==> config.mk <==
export PLATFORM = asap7
export DESIGN_NAME = clean_mode_controller_exit
export DESIGN_NICKNAME = d
export VERILOG_FILES = /design/src/rtl/clean_mode_controller_exit_pkg.sv /design/src/rtl/clean_mode_controller_exit_sec_tick_gen.sv /design/src/rtl/clean_mode_controller_exit.sv
export SDC_FILE = /design/constraint.sdc
export NUM_CORES = 1
export LEC_CHECK = 0
export ABC_AREA = 1
export CORE_MARGIN = 1
export CORE_UTILIZATION = 30
export CORNER = BC
export CTS_CLUSTER_SIZE = 14
export DETAILED_ROUTE_END_ITERATION = 6
export DONT_BUFFER_PORTS = 1
export GPL_ROUTABILITY_DRIVEN = 0
export SLEW_MARGIN = 20
export SYNTH_ARGS = -nofsm -noshare
export SYNTH_HDL_FRONTEND = slang
export SYNTH_HIERARCHICAL = 1
export SYNTH_MINIMUM_KEEP_SIZE = 0
export SYNTH_SLANG_ARGS = --single-unit
==> constraint.sdc <==
# times in ps, capacitances in fF
create_clock -name clk -period 257 [get_ports clk]
set_clock_uncertainty 5 [all_clocks]
set_input_delay 0 -clock clk [delete_from_list [all_inputs] [get_ports clk]]
set_output_delay 0 -clock clk [all_outputs]
set_load 10 [all_outputs]
==> src/rtl/clean_mode_controller_exit_pkg.sv <==
`default_nettype none
// +--------------------------------------------------------------------------+
// | Module   : clean_mode_controller_exit_pkg                                |
// | Purpose  : Shared hood mode codes and clean-cycle timing defaults, plus  |
// |            the default parameter values for the clean-mode exit block.   |
// | Ports    : none (package)                                                |
// | Revision : 1.0  initial release                                          |
// +--------------------------------------------------------------------------+

// Shared hood parameters. Guarded so that any file of the hood may carry the
// same definitions without clashing.
`ifndef MODE_WIDTH
`define MODE_WIDTH 3
`endif
`ifndef STAND_MODE
`define STAND_MODE 3'd0
`endif
`ifndef CLEAN_MODE
`define CLEAN_MODE 3'd2
`endif
`ifndef CLEAN_SECONDS
`define CLEAN_SECONDS 180
`endif
`ifndef CONFIRM_SECONDS
`define CONFIRM_SECONDS 5
`endif

package clean_mode_controller_exit_pkg;

  localparam int unsigned DEF_TICKS_PER_SEC   = 100_000_000;
  localparam int unsigned DEF_CLEAN_SECONDS   = `CLEAN_SECONDS;
  localparam int unsigned DEF_CONFIRM_SECONDS = `CONFIRM_SECONDS;

  // Width needed to hold a down-counter that starts at n and stops at 0.
  function automatic int unsigned count_width(input int unsigned n);
    return (n < 1) ? 1 : $clog2(n + 1);
  endfunction

endpackage

`default_nettype wire

==> src/rtl/clean_mode_controller_exit_sec_tick_gen.sv <==
`default_nettype none
// +--------------------------------------------------------------------------+
// | Module   : sec_tick_gen                                                  |
// | Purpose  : Prescaler producing a one-cycle tick every TICKS_PER_SEC      |
// |            enabled cycles. The count is held at 0 while enable is low,   |
// |            so a freshly enabled timer always gets a full first period.   |
// | Ports    : clk, rst (sync, active-high), enable -> tick                   |
// | Revision : 1.0  initial release                                          |
// +--------------------------------------------------------------------------+
module sec_tick_gen #(
  parameter int unsigned TICKS_PER_SEC = 100_000_000
) (
  input  logic clk,
  input  logic rst,
  input  logic enable,
  output logic tick
);

  localparam int unsigned CNT_W = (TICKS_PER_SEC < 2) ? 1 : $clog2(TICKS_PER_SEC);
  localparam logic [CNT_W-1:0] C_TERMINAL = CNT_W'(TICKS_PER_SEC - 1);

  logic [CNT_W-1:0] count_q;
  logic [CNT_W-1:0] count_d;

  assign tick = enable && (count_q == C_TERMINAL);

  always_comb begin
    count_d = count_q;
    if (!enable || tick) begin
      count_d = '0;
    end else begin
      count_d = count_q + CNT_W'(1);
    end
  end

  always_ff @(posedge clk) begin
    if (rst) begin
      count_q <= '0;
    end else begin
      count_q <= count_d;
    end
  end

endmodule

`default_nettype wire

==> src/rtl/clean_mode_controller_exit.sv <==
`default_nettype none
// +--------------------------------------------------------------------------+
// | Module   : clean_mode_controller_exit                                    |
// | Purpose  : Runs the clean-cycle seconds countdown while CLEAN_MODE is    |
// |            active and raises a level toggle asking the mode FSM to leave |
// |            CLEAN_MODE, either on completion or on a confirmed abort      |
// |            (menu press, then normal press within the confirm window).    |
// | Ports    : clk, rst                       clock / sync active-high reset |
// |            current_mode                   mode from the mode FSM         |
// |            menu_signal, normal_signal     debounced key levels           |
// |            clean_mode_controller_exit_toggle  level exit request         |
// |            clean_done, clean_aborted      one-cycle completion pulses    |
// |            confirm_pending                abort window open              |
// |            remaining_seconds              seconds left (0 when idle)     |
// | Revision : 1.0  initial release                                          |
// +--------------------------------------------------------------------------+
module clean_mode_controller_exit
  import clean_mode_controller_exit_pkg::*;
#(
  parameter int unsigned TICKS_PER_SEC   = DEF_TICKS_PER_SEC,
  parameter int unsigned CLEAN_SECONDS   = DEF_CLEAN_SECONDS,
  parameter int unsigned CONFIRM_SECONDS = DEF_CONFIRM_SECONDS,
  localparam int unsigned SEC_W          = $clog2(CLEAN_SECONDS + 1)
) (
  input  logic                   clk,
  input  logic                   rst,
  input  logic [`MODE_WIDTH-1:0] current_mode,
  input  logic                   menu_signal,
  input  logic                   normal_signal,
  output logic                   clean_mode_controller_exit_toggle,
  output logic                   clean_done,
  output logic                   clean_aborted,
  output logic                   confirm_pending,
  output logic [SEC_W-1:0]       remaining_seconds
);

  localparam int unsigned CONF_W = count_width(CONFIRM_SECONDS);
  localparam logic [SEC_W-1:0]  C_CLEAN_INIT   = SEC_W'(CLEAN_SECONDS);
  localparam logic [CONF_W-1:0] C_CONFIRM_INIT = CONF_W'(CONFIRM_SECONDS);

  typedef enum logic [1:0] {
    ST_IDLE    = 2'd0,
    ST_RUNNING = 2'd1,
    ST_CONFIRM = 2'd2,
    ST_EXIT    = 2'd3
  } state_t;

  state_t              state_q,   state_d;
  logic [SEC_W-1:0]    remaining_q, remaining_d;
  logic [CONF_W-1:0]   confirm_q, confirm_d;
  logic                pending_q, pending_d;
  logic                toggle_q,  toggle_d;
  logic                done_q,    done_d;
  logic                aborted_q, aborted_d;
  logic                menu_signal_d_q, menu_signal_d_d;

  logic in_clean;
  logic menu_rise;
  logic counting;
  logic sec_tick;

  assign in_clean  = (current_mode == `CLEAN_MODE);
  assign menu_rise = menu_signal & ~menu_signal_d_q;
  // Gating with in_clean keeps the prescaler from advancing on the cycle the
  // mode drops out, so a later entry always starts from a clean count.
  assign counting  = in_clean && ((state_q == ST_RUNNING) || (state_q == ST_CONFIRM));

  sec_tick_gen #(
    .TICKS_PER_SEC (TICKS_PER_SEC)
  ) u_sec_tick_gen (
    .clk    (clk),
    .rst    (rst),
    .enable (counting),
    .tick   (sec_tick)
  );

  always_comb begin
    state_d         = state_q;
    remaining_d     = remaining_q;
    confirm_d       = confirm_q;
    pending_d       = pending_q;
    toggle_d        = toggle_q;
    done_d          = 1'b0;
    aborted_d       = 1'b0;
    menu_signal_d_d = menu_signal;

    if (!in_clean) begin
      // Mode left CLEAN_MODE: drop everything quietly, no completion pulses.
      state_d     = ST_IDLE;
      remaining_d = '0;
      confirm_d   = '0;
      pending_d   = 1'b0;
      toggle_d    = 1'b0;
    end else begin
      case (state_q)
        ST_IDLE: begin
          // A menu edge on the entry cycle is deliberately not looked at.
          state_d     = ST_RUNNING;
          remaining_d = C_CLEAN_INIT;
          confirm_d   = '0;
          pending_d   = 1'b0;
          toggle_d    = 1'b0;
        end

        ST_RUNNING, ST_CONFIRM: begin
          if (sec_tick) begin
            if (remaining_q != '0) begin
              remaining_d = remaining_q - SEC_W'(1);
            end
            if ((state_q == ST_CONFIRM) && (confirm_q != '0)) begin
              confirm_d = confirm_q - CONF_W'(1);
            end
          end

          // Priority: expiry, window open, abort confirm, window timeout.
          if (sec_tick && (remaining_q == SEC_W'(1))) begin
            state_d   = ST_EXIT;
            done_d    = 1'b1;
            toggle_d  = 1'b1;
            pending_d = 1'b0;
            confirm_d = '0;
          end else if ((state_q == ST_RUNNING) && menu_rise) begin
            state_d   = ST_CONFIRM;
            confirm_d = C_CONFIRM_INIT;
            pending_d = 1'b1;
          end else if ((state_q == ST_CONFIRM) && normal_signal && !menu_signal) begin
            state_d   = ST_EXIT;
            aborted_d = 1'b1;
            toggle_d  = 1'b1;
            pending_d = 1'b0;
            confirm_d = '0;
          end else if ((state_q == ST_CONFIRM) && sec_tick && (confirm_q == CONF_W'(1))) begin
            state_d   = ST_RUNNING;
            pending_d = 1'b0;
          end
        end

        ST_EXIT: begin
          // Held until the mode FSM takes us out of CLEAN_MODE.
          toggle_d = 1'b1;
        end

        default: begin
          state_d = ST_IDLE;
        end
      endcase
    end
  end

  always_ff @(posedge clk) begin
    if (rst) begin
      state_q         <= ST_IDLE;
      remaining_q     <= '0;
      confirm_q       <= '0;
      pending_q       <= 1'b0;
      toggle_q        <= 1'b0;
      done_q          <= 1'b0;
      aborted_q       <= 1'b0;
      menu_signal_d_q <= 1'b0;
    end else begin
      state_q         <= state_d;
      remaining_q     <= remaining_d;
      confirm_q       <= confirm_d;
      pending_q       <= pending_d;
      toggle_q        <= toggle_d;
      done_q          <= done_d;
      aborted_q       <= aborted_d;
      menu_signal_d_q <= menu_signal_d_d;
    end
  end

  assign clean_mode_controller_exit_toggle = toggle_q;
  assign clean_done                        = done_q;
  assign clean_aborted                     = aborted_q;
  assign confirm_pending                   = pending_q;
  assign remaining_seconds                 = remaining_q;

endmodule

`default_nettype wire

# Word-level counts from Yosys, hierarchy flattened
# Index checks and enable logic that the tools add are counted.
[op_classes]
add_sub_neg = 3
n_mux = 25
reduce_logical = 26
bitwise = 4
eq_ne = 14
[op_table]
columns = ["cell", "n"]
rows = [
  ["27-bit by 1-bit adder with 27-bit output, second input constant", 1],
  ["27-bit equality test, second input constant", 1],
  ["8-bit 2-to-1 mux", 2],
  ["8-bit case mux with 2 select lines", 1],
  ["3-bit 2-to-1 mux", 5],
  ["5-bit inequality test, second input constant", 3],
  ["1-bit logical AND", 9],
  ["1-bit 2-to-1 mux", 9],
  ["8-bit by 1-bit equality test with 1-bit output, second input constant", 1],
  ["2-bit 2-to-1 mux", 4],
  ["8-bit nonzero test", 1],
  ["8-bit by 1-bit subtractor with 8-bit output, second input constant", 1],
  ["3-bit inequality test, second input constant", 2],
  ["3-bit case mux with 2 select lines", 1],
  ["3-bit AND reduction", 2],
  ["2-bit OR reduction", 3],
  ["5-bit OR reduction", 1],
  ["2-bit equality test, second input constant", 2],
  ["2-bit inequality test, second input constant", 2],
  ["2-bit case mux with 2 select lines", 1],
  ["2-bit AND reduction", 2],
  ["3-bit by 1-bit equality test with 1-bit output, second input constant", 1],
  ["3-bit by 2-bit equality test with 1-bit output, second input constant", 1],
  ["1-bit inverter", 3],
  ["other kinds (11)", 13],
]
[totals]
word_cells = 81
in_bits = 7
regBits = 45
output_inout_bits = 12

# Longest topological paths before layout
# Gate-level depths: netlist of run 1.
[logic_depth]
word_depth = 11
ltp_mapped = 14

# By module
# The synthesis of run 1 kept the hierarchy.
[by_module_without_submodules]
columns = ["module", "seq_area_each_um2", "cells_each", "instances", "area_per_inst_um2"]
rows = [
  ["sec_tick_gen", 7.873, 208, 1, 25.442],
  ["clean_mode_controller_exit", 5.249, 160, 1, 18.254],
]

# Least setup slack after synthesis of run 1
# OpenSTA, ideal clock, no wires.
[synth_path]
path_type = "register to register"
startpoint = "register state_q[1]"
endpoint = "register confirm_q[0]"
path_buffers = 0
t_arrival_ps = 257.1
synth_period_minus_slack_ps = 277.5
required_ps = 236.6
stages_incl_launch_ff = 13
path_slack_ps = -20.5
setup_ps = 15.4
cell_sequence = "DFFHQNx1 > XOR2x2 > AND3x1 > NAND2x1 > NOR2x1 > NAND3x1 > NOR2x1 > AND2x2 > NAND2x1 > OAI21x1 > OAI21x1 > NOR2x1 > NOR2x2"
[synth_via]
elab_chain_len = 7
[synth_lines]
columns = ["element", "line", "source"]
rows = [
  ["start: declaration", "clean_mode_controller_exit.sv:48", "state_t state_q, state_d;"],
  ["start signal: assignment", "clean_mode_controller_exit.sv:161", "state_q <= state_d;"],
  ["2-bit by 1-bit equality test with 1-bit output or 2-bit equality test (tied branches)", "clean_mode_controller_exit.sv:66", "assign counting = in_clean && ((state_q == ST_RUNNING) || (state_q == ST_CONFIRM));"],
  ["1-bit logical OR *", "clean_mode_controller_exit.sv:66", ""],
  ["1-bit logical AND *", "clean_mode_controller_exit.sv:66", ""],
  ["net counting", "clean_mode_controller_exit.sv:59", "logic counting;"],
  ["1-bit logical AND *", "clean_mode_controller_exit_sec_tick_gen.sv:25", "assign tick = enable && (count_q == C_TERMINAL);"],
  ["net sec_tick", "clean_mode_controller_exit.sv:60", "logic sec_tick;"],
  ["1-bit logical AND", "clean_mode_controller_exit.sv:116", "if (sec_tick && (remaining_q == SEC_W'(1))) begin"],
  ["5-bit inequality test (no source line) or 3-bit 2-to-1 mux (tied branches)", "n/a", ""],
  ["3-bit AND reduction (no source line) or 3-bit case mux with 2 select lines (tied branches)", "n/a", ""],
  ["end signal: assignment", "clean_mode_controller_exit.sv:163", "confirm_q <= confirm_d;"],
  ["end: declaration", "clean_mode_controller_exit.sv:50", "logic [CONF_W-1:0] confirm_q, confirm_d;"],
]
# Mark *: on every way through the listed nets, which the timed path passes. The rest lies on a longest branch.
# A chain may end at the register's enable or synchronous reset.

# Final worst setup path of run 1
[layout_path]
startpoint = "register state_q[1]"
endpoint = "register confirm_q[2]"
# The elaborated chain is that of the path after synthesis.

==> impl_metrics.csv, run 1 <==
group,metric,value,unit
place,dp_hpwl,596,microns
power,p_per_area,8790,nW/um^2
logic_synthesis,yosys_warnings,33,
power,ir_drop,2370,uV
status,status,"finished clean",
setup_path,cp_slowest_cell,"DFFHQNx2",
cells_and_area,syn_to_final_growth,16.3,%
setup_path,reg2reg_slack,9,ps
place,post-place-ws,3.35,ps
cells_and_area,num-nets-final,429,
cells_and_area,n_antenna_cell,0,
die,dieArea,198,sq um
setup_path,critPathArrivalTime,280,ps
setup_path,r2r-end,"confirm_q[2]",
place,placedInstanceArea,48.1,sq um
cells_and_area,nFillCells,708,
die,core_area,143,sq um
logic_synthesis,synth_seq_cells,45,
place,port_buffers,0,
setup_path,critPathBufInv,1,
setup_path,crit_family,"simple AND/OR/NAND/NOR gates",
route,drt-wirelength-per-cell,1.44,microns
route,antenna_left,0,
power,fin_total_pwr,0.447,mW
die,io_pins,19,
setup_path,r2r_cells,13,
clocking,cts-buffers-inserted,5,
die,die_h,14.1,microns
logic_synthesis,syn_area,43.7,sq um
clocking,clock_sinks,45,
clocking,clock_latency,43,ps
sta,slew_headroom,74.5,%
cells_and_area,final_area,50.8,sq um
global_route,grt_pass1_wl,1240,microns
setup_path,worstSetupEndpointType,"flop",
cells_and_area,final_common_cell,"NOR2x1",
setup_path,crit_chain,"XOR2x2 > AND3x1 > NAND2x1 > NOR2x1 > NAND3x1 > NOR2x1 > AND2x2 > NAND2x2 > OAI21x1 > BUFx3 > NOR3x1 > NOR2x1 > NOR2x2",
setup_path,max_stage_delay,45,ps
setup_path,rr_startpoint,"state_q[1]",
logic_synthesis,synth.distinct_cells,24,
setup_path,crit_path_start_kind,"flop",
global_route,overflow,0,
clocking,cts_tree,"done",
place,place_inst,476,
route,routed_wl,734,microns
sta,min_period,248,ps
clocking,path_clk_slew,19,ps
power,p_leak,32.1,nW
flow_run,max_cap_violations,0,
setup_path,critPathMostFrequentCell,"NOR2x1",
clocking,cts_max_path_buffers,2,
clocking,h-tree-depth,2,
sta,fmax,4030,MHz
route,avgViaCountPerCell,5.48,
worst_hold_path,hp-start,"menu_signal",
sta,fin_crit_sh,96.5,%
die,die_w,14.1,microns
logic_synthesis,avgSynthCellArea,0.119,sq um
logic_synthesis,synth_fp_nets,375,
global_route,grt_max_degree,16,
setup_path,critPathMaxFanout,5,
setup_path,critPathKind,"reg -> reg",
logic_synthesis,synthCells,368,
logic_synthesis,seq_area_frac_synth,30.0,%
sta,final-hold-violation-count,0,
worst_hold_path,hold_path_class,"in -> reg",
worst_hold_path,worstHoldEndpoint,"menu_signal_d_q",
die,rows,44,
sta,setup_ws,8.91,ps
route,dr.pass1.iters,2,
route,drtIter0Drc,23,
cells_and_area,final_cell_mix,"NOR2x1 (87), NAND2x1 (64), DFFHQNx1 (44)",
worst_hold_path,hold_depth,6,
sta,tightest_slew,81.4,ps
clocking,cts.root.buffer_cell,"BUFx4",
route,via_count,2797,
cells_and_area,final_cells,510,
route,drc,0,
setup_path,required,289,ps
sta,setup_viol,0,
cells_and_area,final_util,35.5,%
global_route,grt_pass1_vias,2803,
sta,drv_slew,0,
cells_and_area,drive_above_1_share,27.5,%
global_route,track_usage,4.88,%
die,initial_utilization,30.5,%
[what timing repair did]
action / CTS / global route
setup endpoints to repair: 0 / 4
hold buffers: 23 / 0
setup buffers: 0 / 4
endpoints found under the hold margin: 40 / 0
resized for setup: 0 / 0
[worst max-delay path by stage]
stage / startpoint / to / slack (ps) / cells after the start
floorplan: state_q[0] / confirm_q[0] / -6 / 13
global placement: state_q[1] / confirm_q[1] / 6 / 12
detailed placement: state_q[1] / confirm_q[0] / 3 / 12
CTS: state_q[1] / state_q[0] / 5 / 14
global route: state_q[1] / confirm_q[2] / -0.5 / 13
finish: state_q[1] / confirm_q[2] / 9 / 13
[cell usage after synthesis]
cell type,count,area share (%)
OR2x2,4,0.80
AND4x1,1,0.23
DFFHQNx1,45,30
NOR2x1,87,17
NAND2x2,4,1.3
NOR2x2,7,2.3
AOI21x1,24,6.4
BUFx6f,3,1.0
NAND3x1,5,1.8
BUFx3,2,0.40
OAI21x1,24,6.4
NAND2x1,65,13
OR4x1,2,0.47
AND2x2,8,1.6
AO21x1,5,1.0
AND3x1,3,0.60
XOR2x2,9,3.3
INVx1,43,4.3
INVx2,4,0.53
NOR3x1,5,1.8
XNOR2x2,8,2.9
OA21x2,5,1.2
OA211x2,2,0.53
BUFx2,3,0.50
[power breakdown]
part / internal (mW) / switching, mW / total (mW)
combinational: 0.0130 / 0.0197 / 0.0327
sequential: 0.264 / 0.00111 / 0.265
clock: 0.0614 / 0.0879 / 0.149
[through the flow]
stage | TNS [ps] | hold slack [ps]
finish | 0 | 2.35
global route | -0.727 | 2.90
CTS | 0 | 2.57
detailed placement | 0 | -7.85
global placement | 0 | -7.83
floorplan | -31.6 | -8.63
[logic make-up after synthesis]
kind of cell / after synthesis / synth area share (%)
AOI/OAI and AO/OA: 60 / 15.5
xor gates and xnor gates: 17 / 6.24
buffers and inverters: 55 / 6.74
DFF: 45 / 30.0
and+or+nand+nor: 191 / 41.5
[worst reg2reg max path: cells and delay by family, from the launching register on]
family | cells | stage delay, ps
AO/OA/AOI/OAI | 1 | 17
XOR/XNOR | 1 | 22
buffers and inverters | 1 | 20
flip-flops | 1 | 45
AND/OR/NAND/NOR | 10 | 133
[routing by layer]
metal	global-route usage (%)	wire, microns	up-vias
M1	-	-	1236
M2	10.6	307	1489
M3	10.7	391	56
M4	1.27	26	16
M5	0.929	9	0
M6	0	0	0
M7	0	0	-
[area by class of cell]
type,instances,area (sq um),share of cell area [%]
Multi-Input combinational cell,268,27.7,54.5
Sequential cell,45,13.1,25.9
Timing Repair Buffer,55,4.59,9.04
Tap cell,88,2.57,5.05
Inverter,47,2.13,4.19
Clock buffer,7,0.700,1.38
[sequential cells by signal (all words and copies together) (netlist names)]
register	cells
clean_aborted	1
clean_done	1
clean_mode_controller_exit_toggle	1
confirm_pending	1
confirm_q	3
menu_signal_d_q	1
remaining_seconds	8
state_q	2
u_sec_tick_gen/count_q	27
(Power assumes the default switching activity.)
==> inputs of run 2 (changes only) <==
--- a/config.mk
+++ b/config.mk
@@ -6,13 +6,14 @@
 export NUM_CORES = 1
 export LEC_CHECK = 0
 export ABC_AREA = 1
+export BUFFER_PORTS_ARGS = -buffer_cell BUFx2_ASAP7_75t_R
 export CORE_MARGIN = 1
-export CORE_UTILIZATION = 30
+export CORE_UTILIZATION = 25
 export CORNER = BC
 export CTS_CLUSTER_SIZE = 14
 export DETAILED_ROUTE_END_ITERATION = 6
-export DONT_BUFFER_PORTS = 1
 export GPL_ROUTABILITY_DRIVEN = 0
+export MAX_ROUTING_LAYER = M5
 export SLEW_MARGIN = 20
 export SYNTH_ARGS = -nofsm -noshare
 export SYNTH_HDL_FRONTEND = slang
==> run 2 against run 1 <==
- worst hold slack improved by 5.4 ps
- highest routed layer unchanged
- clock power grew 64%
- combinational power grew 4%
- non-clock buffer count fell by 1
- fmax is 0.24% higher
- critical path depth unchanged
- critical endpoint is now confirm_q[1]
- global-route usage grew 0.47 points
- setup slack improved by 0.60 ps
- register-to-register slack about the same
==> impl_metrics.csv, run 2 (same netlist as run 1, synthesis figures left out) <==
group,metric,value,unit
setup_path,critPathKind,"reg -> reg",
route,wl_m4,39,microns
power,ir_drop,5050,uV
sta,setup_viol,0,
clocking,clock_latency,44,ps
clocking,clock_sinks,45,
clocking,cts_setup_buffers,0,
setup_path,required,288,ps
clocking,h-tree-depth,2,
die,dieArea,232,sq um
global_route,track_usage,5.35,%
clocking,cts-buffers-inserted,5,
sta,min_period,247,ps
sta,final-hold-violation-count,0,
cells_and_area,final_common_cell,"NOR2x1",
cells_and_area,seqCellArea,13.1,sq um
route,drt-wirelength-per-cell,1.41,microns
setup_path,worstSetupEndpointType,"flop",
cells_and_area,multi_input_comb_area,27.7,sq um
place,post-place-ws,7.55,ps
route,antenna_left,0,
route,dr.pass1.iters,2,
power,p_per_area,10600,nW/um^2
die,die_h,15.2,microns
clocking,cts_max_path_buffers,2,
global_route,grt_max_degree,27,
route,drt-m2-wl,300,microns
flow_run,max_cap_violations,0,
die,core_area,171,sq um
global_route,grt_pass1_wl,1240,microns
route,drtIter0Drc,15,
cells_and_area,largest_reg_flops,27,
place,port_buffers,18,
die,die_w,15.2,microns
sta,slew_headroom,80.7,%
die,rows,48,
setup_path,crit_path_start_kind,"flop",
sta,rsz0062_at_grt,"no",
place,dp_hpwl,578,microns
route,drc,0,
sta,fmax,4040,MHz
sta,drv_slew,0,
route,avgViaCountPerCell,5.38,
power,p_leak,31.9,nW
route,routed_wl,728,microns
cells_and_area,top_register,"u_sec_tick_gen/count_q",
cells_and_area,final_cell_mix,"NOR2x1 (87), NAND2x1 (64), DFFHQNx1 (44)",
die,initial_utilization,25.6,%
setup_path,critPathArrivalTime,278,ps
sta,fin_crit_sh,96.3,%
cells_and_area,n_antenna_cell,0,
clocking,ctsResizeCount,0,
clocking,cts_tree,"done",
setup_path,critPathMaxFanout,4,
cells_and_area,drive_above_1_share,27.5,%
worst_hold_path,hold_path_class,"in -> reg",
cells_and_area,syn_to_final_growth,18.0,%
route,via_count,2786,
global_route,overflow,0,
setup_path,r2r_cells,13,
cells_and_area,nFillCells,769,
cells_and_area,num-nets-final,428,
route,wl_m3,372,microns
clocking,cts.root.buffer_cell,"BUFx4",
sta,tightest_slew,61.9,ps
global_route,grt_pass1_vias,2847,
status,status,"finished clean",
clocking,path_clk_slew,21,ps
clocking,ctsHoldBuffers,14,
sta,whs,7.74,ps
worst_hold_path,hold_depth,6,
setup_path,reg2reg_slack,10,ps
sta,setup_ws,9.51,ps
die,io_pins,19,
run 2: path summary, 6_finish.rpt:
kind,endpoint,startpoint
setup reg to reg,confirm_q[1],state_q[1]
hold reg to reg,confirm_pending,confirm_pending
hold / removal,menu_signal_d_q,rst
setup / recovery,confirm_q[1],state_q[1]
run 2: critical path, cell delays in order, from the launching register on:
cell and delay [ps]:
DFFHQNx2 45, XOR2x2 28, AND3x1 22, NAND2x1 9, NOR2x1 10, NAND3x1 10
NOR2x1 16, AND2x2 21, NAND2x2 9, INVx2 7, AOI21x1 13, AOI21x1 20
OAI21x1 14, NOR2x2 9
run 2: final cells by class:
type / count / share of cell area [%]
clock buffers: 8 / 2.74
multi-input cells: 268 / 53.7
well taps: 96 / 5.43
inverters: 47 / 4.13
flip-flops and latches: 45 / 25.5
repair buffers: 54 / 8.49
run 2: routing by layer:
metal | track usage, % | part of all wire (%)
M2 | 8.88 | 41
M3 | 8.68 | 51
M4 | 1.24 | 5.4
M5 | 1.09 | 2.1
M6 | - | 0
M7 | - | 0
run 2: power breakdown:
part | total [mW] | internal [mW] | switching [mW]
registers | 0.265 | 0.263 | 0.00116
logic | 0.0341 | 0.0137 | 0.0204
clock network | 0.245 | 0.151 | 0.0946
total | 0.544 | 0.428 | 0.116
run 2: stage by stage:
| stage | util (%) | TNS [ps] | cells | instance area (sq um) | power (mW) |
|---|---|---|---|---|---|
| 3_3_place_gp | 28.8 | 0 | 496 | 49.1 | 0.305 |
| 6_report | 30.2 | 0 | 518 | 51.5 | 0.544 |
| 4_1_cts | 30.2 | 0 | 518 | 51.5 | 0.547 |
| 5_1_grt | 30.2 | 0 | 518 | 51.5 | 0.555 |
| 2_1_floorplan | - | -31.6 | 368 | 43.8 | 0.299 |
| 3_5_place_dp | 28.8 | 0 | 496 | 49.1 | 0.305 |
==> inputs of run 3 (changes only) <==
--- a/config.mk
+++ b/config.mk
@@ -7,6 +7,7 @@
 export LEC_CHECK = 0
 export ABC_AREA = 1
 export BUFFER_PORTS_ARGS = -buffer_cell BUFx2_ASAP7_75t_R
+export CORE_ASPECT_RATIO = 0.8
 export CORE_MARGIN = 1
 export CORE_UTILIZATION = 25
 export CORNER = BC
==> run 3 against run 2 <==
- global-route usage barely moved
- clock power fell by 25%
- critical path depth is the same
- via count increased by 3.0%
- first-iteration DRC count grew 40%
- sequential power hardly changed
- register-to-register slack about the same
- core utilization fell by 0.15 points
- final cell count down 0.77%
- highest routed layer unchanged
==> impl_metrics.csv, run 3 (same netlist as run 1, synthesis figures left out) <==
group,metric,value,unit
setup_path,critPathMostFrequentCell,"NOR2x1",
sta,fin_crit_sh,96.8,%
setup_path,critPathArrivalTime,281,ps
setup_path,max_stage_delay,46,ps
setup_path,reg2reg_slack,8,ps
sta,fmax,4020,MHz
power,ir_drop,3010,uV
worst_hold_path,hold_path_class,"in -> reg",
cells_and_area,final_cell_mix,"NOR2x1 (87), NAND2x1 (64), DFFHQNx1 (44)",
route,drtIter0Drc,21,
setup_path,crit_chain,"XOR2x2 > AND3x1 > NAND2x1 > NOR2x1 > NAND3x1 > NOR2x1 > AND2x2 > NAND2x2 > OAI21x1 > BUFx6f > NOR3x1 > NOR2x1 > NOR2x2",
route,wl_m4,46,microns
sta,final-hold-violation-count,0,
clocking,path_clk_slew,20,ps
route,drt-m2-wl,339,microns
route,avgViaCountPerCell,5.58,
route,drc,0,
setup_path,critPathKind,"reg -> reg",
clocking,cts.root.buffer_cell,"BUFx4",
cells_and_area,final_area,51.4,sq um
setup_path,required,289,ps
global_route,grt_pass1_vias,2781,
place,dp_hpwl,587,microns
sta,rsz0062_at_grt,"no",
sta,drv_slew,0,
route,drt-wirelength-per-cell,1.44,microns
global_route,overflow,0,
cells_and_area,n_antenna_cell,0,
sta,whs,2.46,ps
sta,min_period,249,ps
power,p_leak,32.4,nW
cells_and_area,top_register,"u_sec_tick_gen/count_q",
cells_and_area,final_common_cell,"NOR2x1",
cells_and_area,largest_reg_flops,27,
clocking,cts-buffers-inserted,5,
setup_path,cp_slowest_cell,"DFFHQNx2",
status,status,"finished clean",
global_route,track_usage,5.40,%
setup_path,crit_path_start_kind,"flop",
die,die_w,16.8,microns
power,p_per_area,9390,nW/um^2
place,placedInstanceArea,49.1,sq um
global_route,grt_pass1_wl,1280,microns
route,antenna_left,0,
global_route,grt_max_degree,27,
route,via_count,2869,
die,initial_utilization,25.5,%
sta,tightest_slew,50.3,ps
setup_path,r2r-end,"confirm_q[2]",
cells_and_area,syn_to_final_growth,17.6,%
clocking,cts_max_path_buffers,2,
worst_hold_path,hp-start,"current_mode[1]",
flow_run,max_cap_violations,0,
sta,slew_headroom,84.3,%
route,routed_wl,739,microns
route,dr.pass1.iters,4,
die,die_h,13.8,microns
sta,setup_viol,0,
cells_and_area,drive_above_1_share,28.5,%
die,core_area,171,sq um
route,wl_m3,338,microns
clocking,cts_tree,"done",
setup_path,r2r_cells,13,
worst_hold_path,worstHoldEndpoint,"u_sec_tick_gen/count_q[0]",
setup_path,worstSetupEndpointType,"flop",
die,io_pins,19,
setup_path,critPathBufInv,1,
setup_path,crit_cells,13,
setup_path,rr_startpoint,"state_q[1]",
setup_path,crit_family,"simple AND/OR/NAND/NOR gates",
die,dieArea,232,sq um
die,rows,43,
setup_path,critPathMaxFanout,4,
worst_hold_path,hold_depth,5,
place,port_buffers,18,
cells_and_area,num-nets-final,434,
clocking,clock_latency,44,ps
clocking,h-tree-depth,2,
clocking,clock_sinks,45,
run 3: worst max path at each step:
stage / from / to
global placement: state_q[1] / confirm_q[1]
finish: state_q[1] / confirm_q[2]
detailed placement: state_q[1] / confirm_q[2]
CTS: state_q[1] / confirm_q[2]
floorplan: state_q[0] / confirm_q[0]
global route: state_q[1] / confirm_q[1]
run 3: per-stage QoR:
step / TNS [ps] / instances / setup slack [ps] / power [mW] / util, %
global placement: 0 / 489 / 6.69 / 0.305 / 28.7
CTS: 0 / 511 / 3.82 / 0.485 / 29.8
detailed placement: -0.135 / 489 / -0.135 / 0.305 / 28.7
global route: 0 / 514 / 0.726 / 0.495 / 30.0
floorplan: -31.6 / 368 / -6.43 / 0.299 / -
finish: 0 / 514 / 8.25 / 0.483 / 30.0
run 3: power by group:
part	internal (mW)	switching, mW	total (mW)
Combinational	0.0136	0.0202	0.0338
Clock	0.0917	0.0927	0.184
Sequential	0.263	0.00116	0.265
run 3: cell type report:
class / count / area, sq um
multi-input cells: 268 / 27.7
repair buffers: 60 / 4.96
fillers: 771 / 120
clock buffers: 8 / 0.977
flip-flops and latches: 45 / 13.1
well taps: 86 / 2.51
inverters: 47 / 2.13
run 3: metal layers:
| metal | vias up | global-route usage [%] | part of all wire, % |
|---|---|---|---|
| M7 | - | - | 0 |
| M6 | 0 | - | 0 |
| M5 | 0 | 0.964 | 1.9 |
| M4 | 18 | 1.38 | 6.2 |
| M3 | 86 | 7.47 | 46 |
| M2 | 1518 | 10.5 | 46 |
| M1 | 1247 | - | - |
run 3: worst register-to-register path: cells and delay by family, from the launching register on:
kind,cells,stage delay [ps]
AOI/OAI and AO/OA,1,15
xor gates and xnor gates,1,22
buffers and inverters,1,18
DFF,1,46
and+or+nand+nor,10,137
run 3: repair_timing:
item                                    CTS  global route
hold endpoints to repair                 11             0
hold buffers                             14             0
setup buffers                             0             3
gates resized for setup                   0             0
endpoints found under the setup margin    0             5
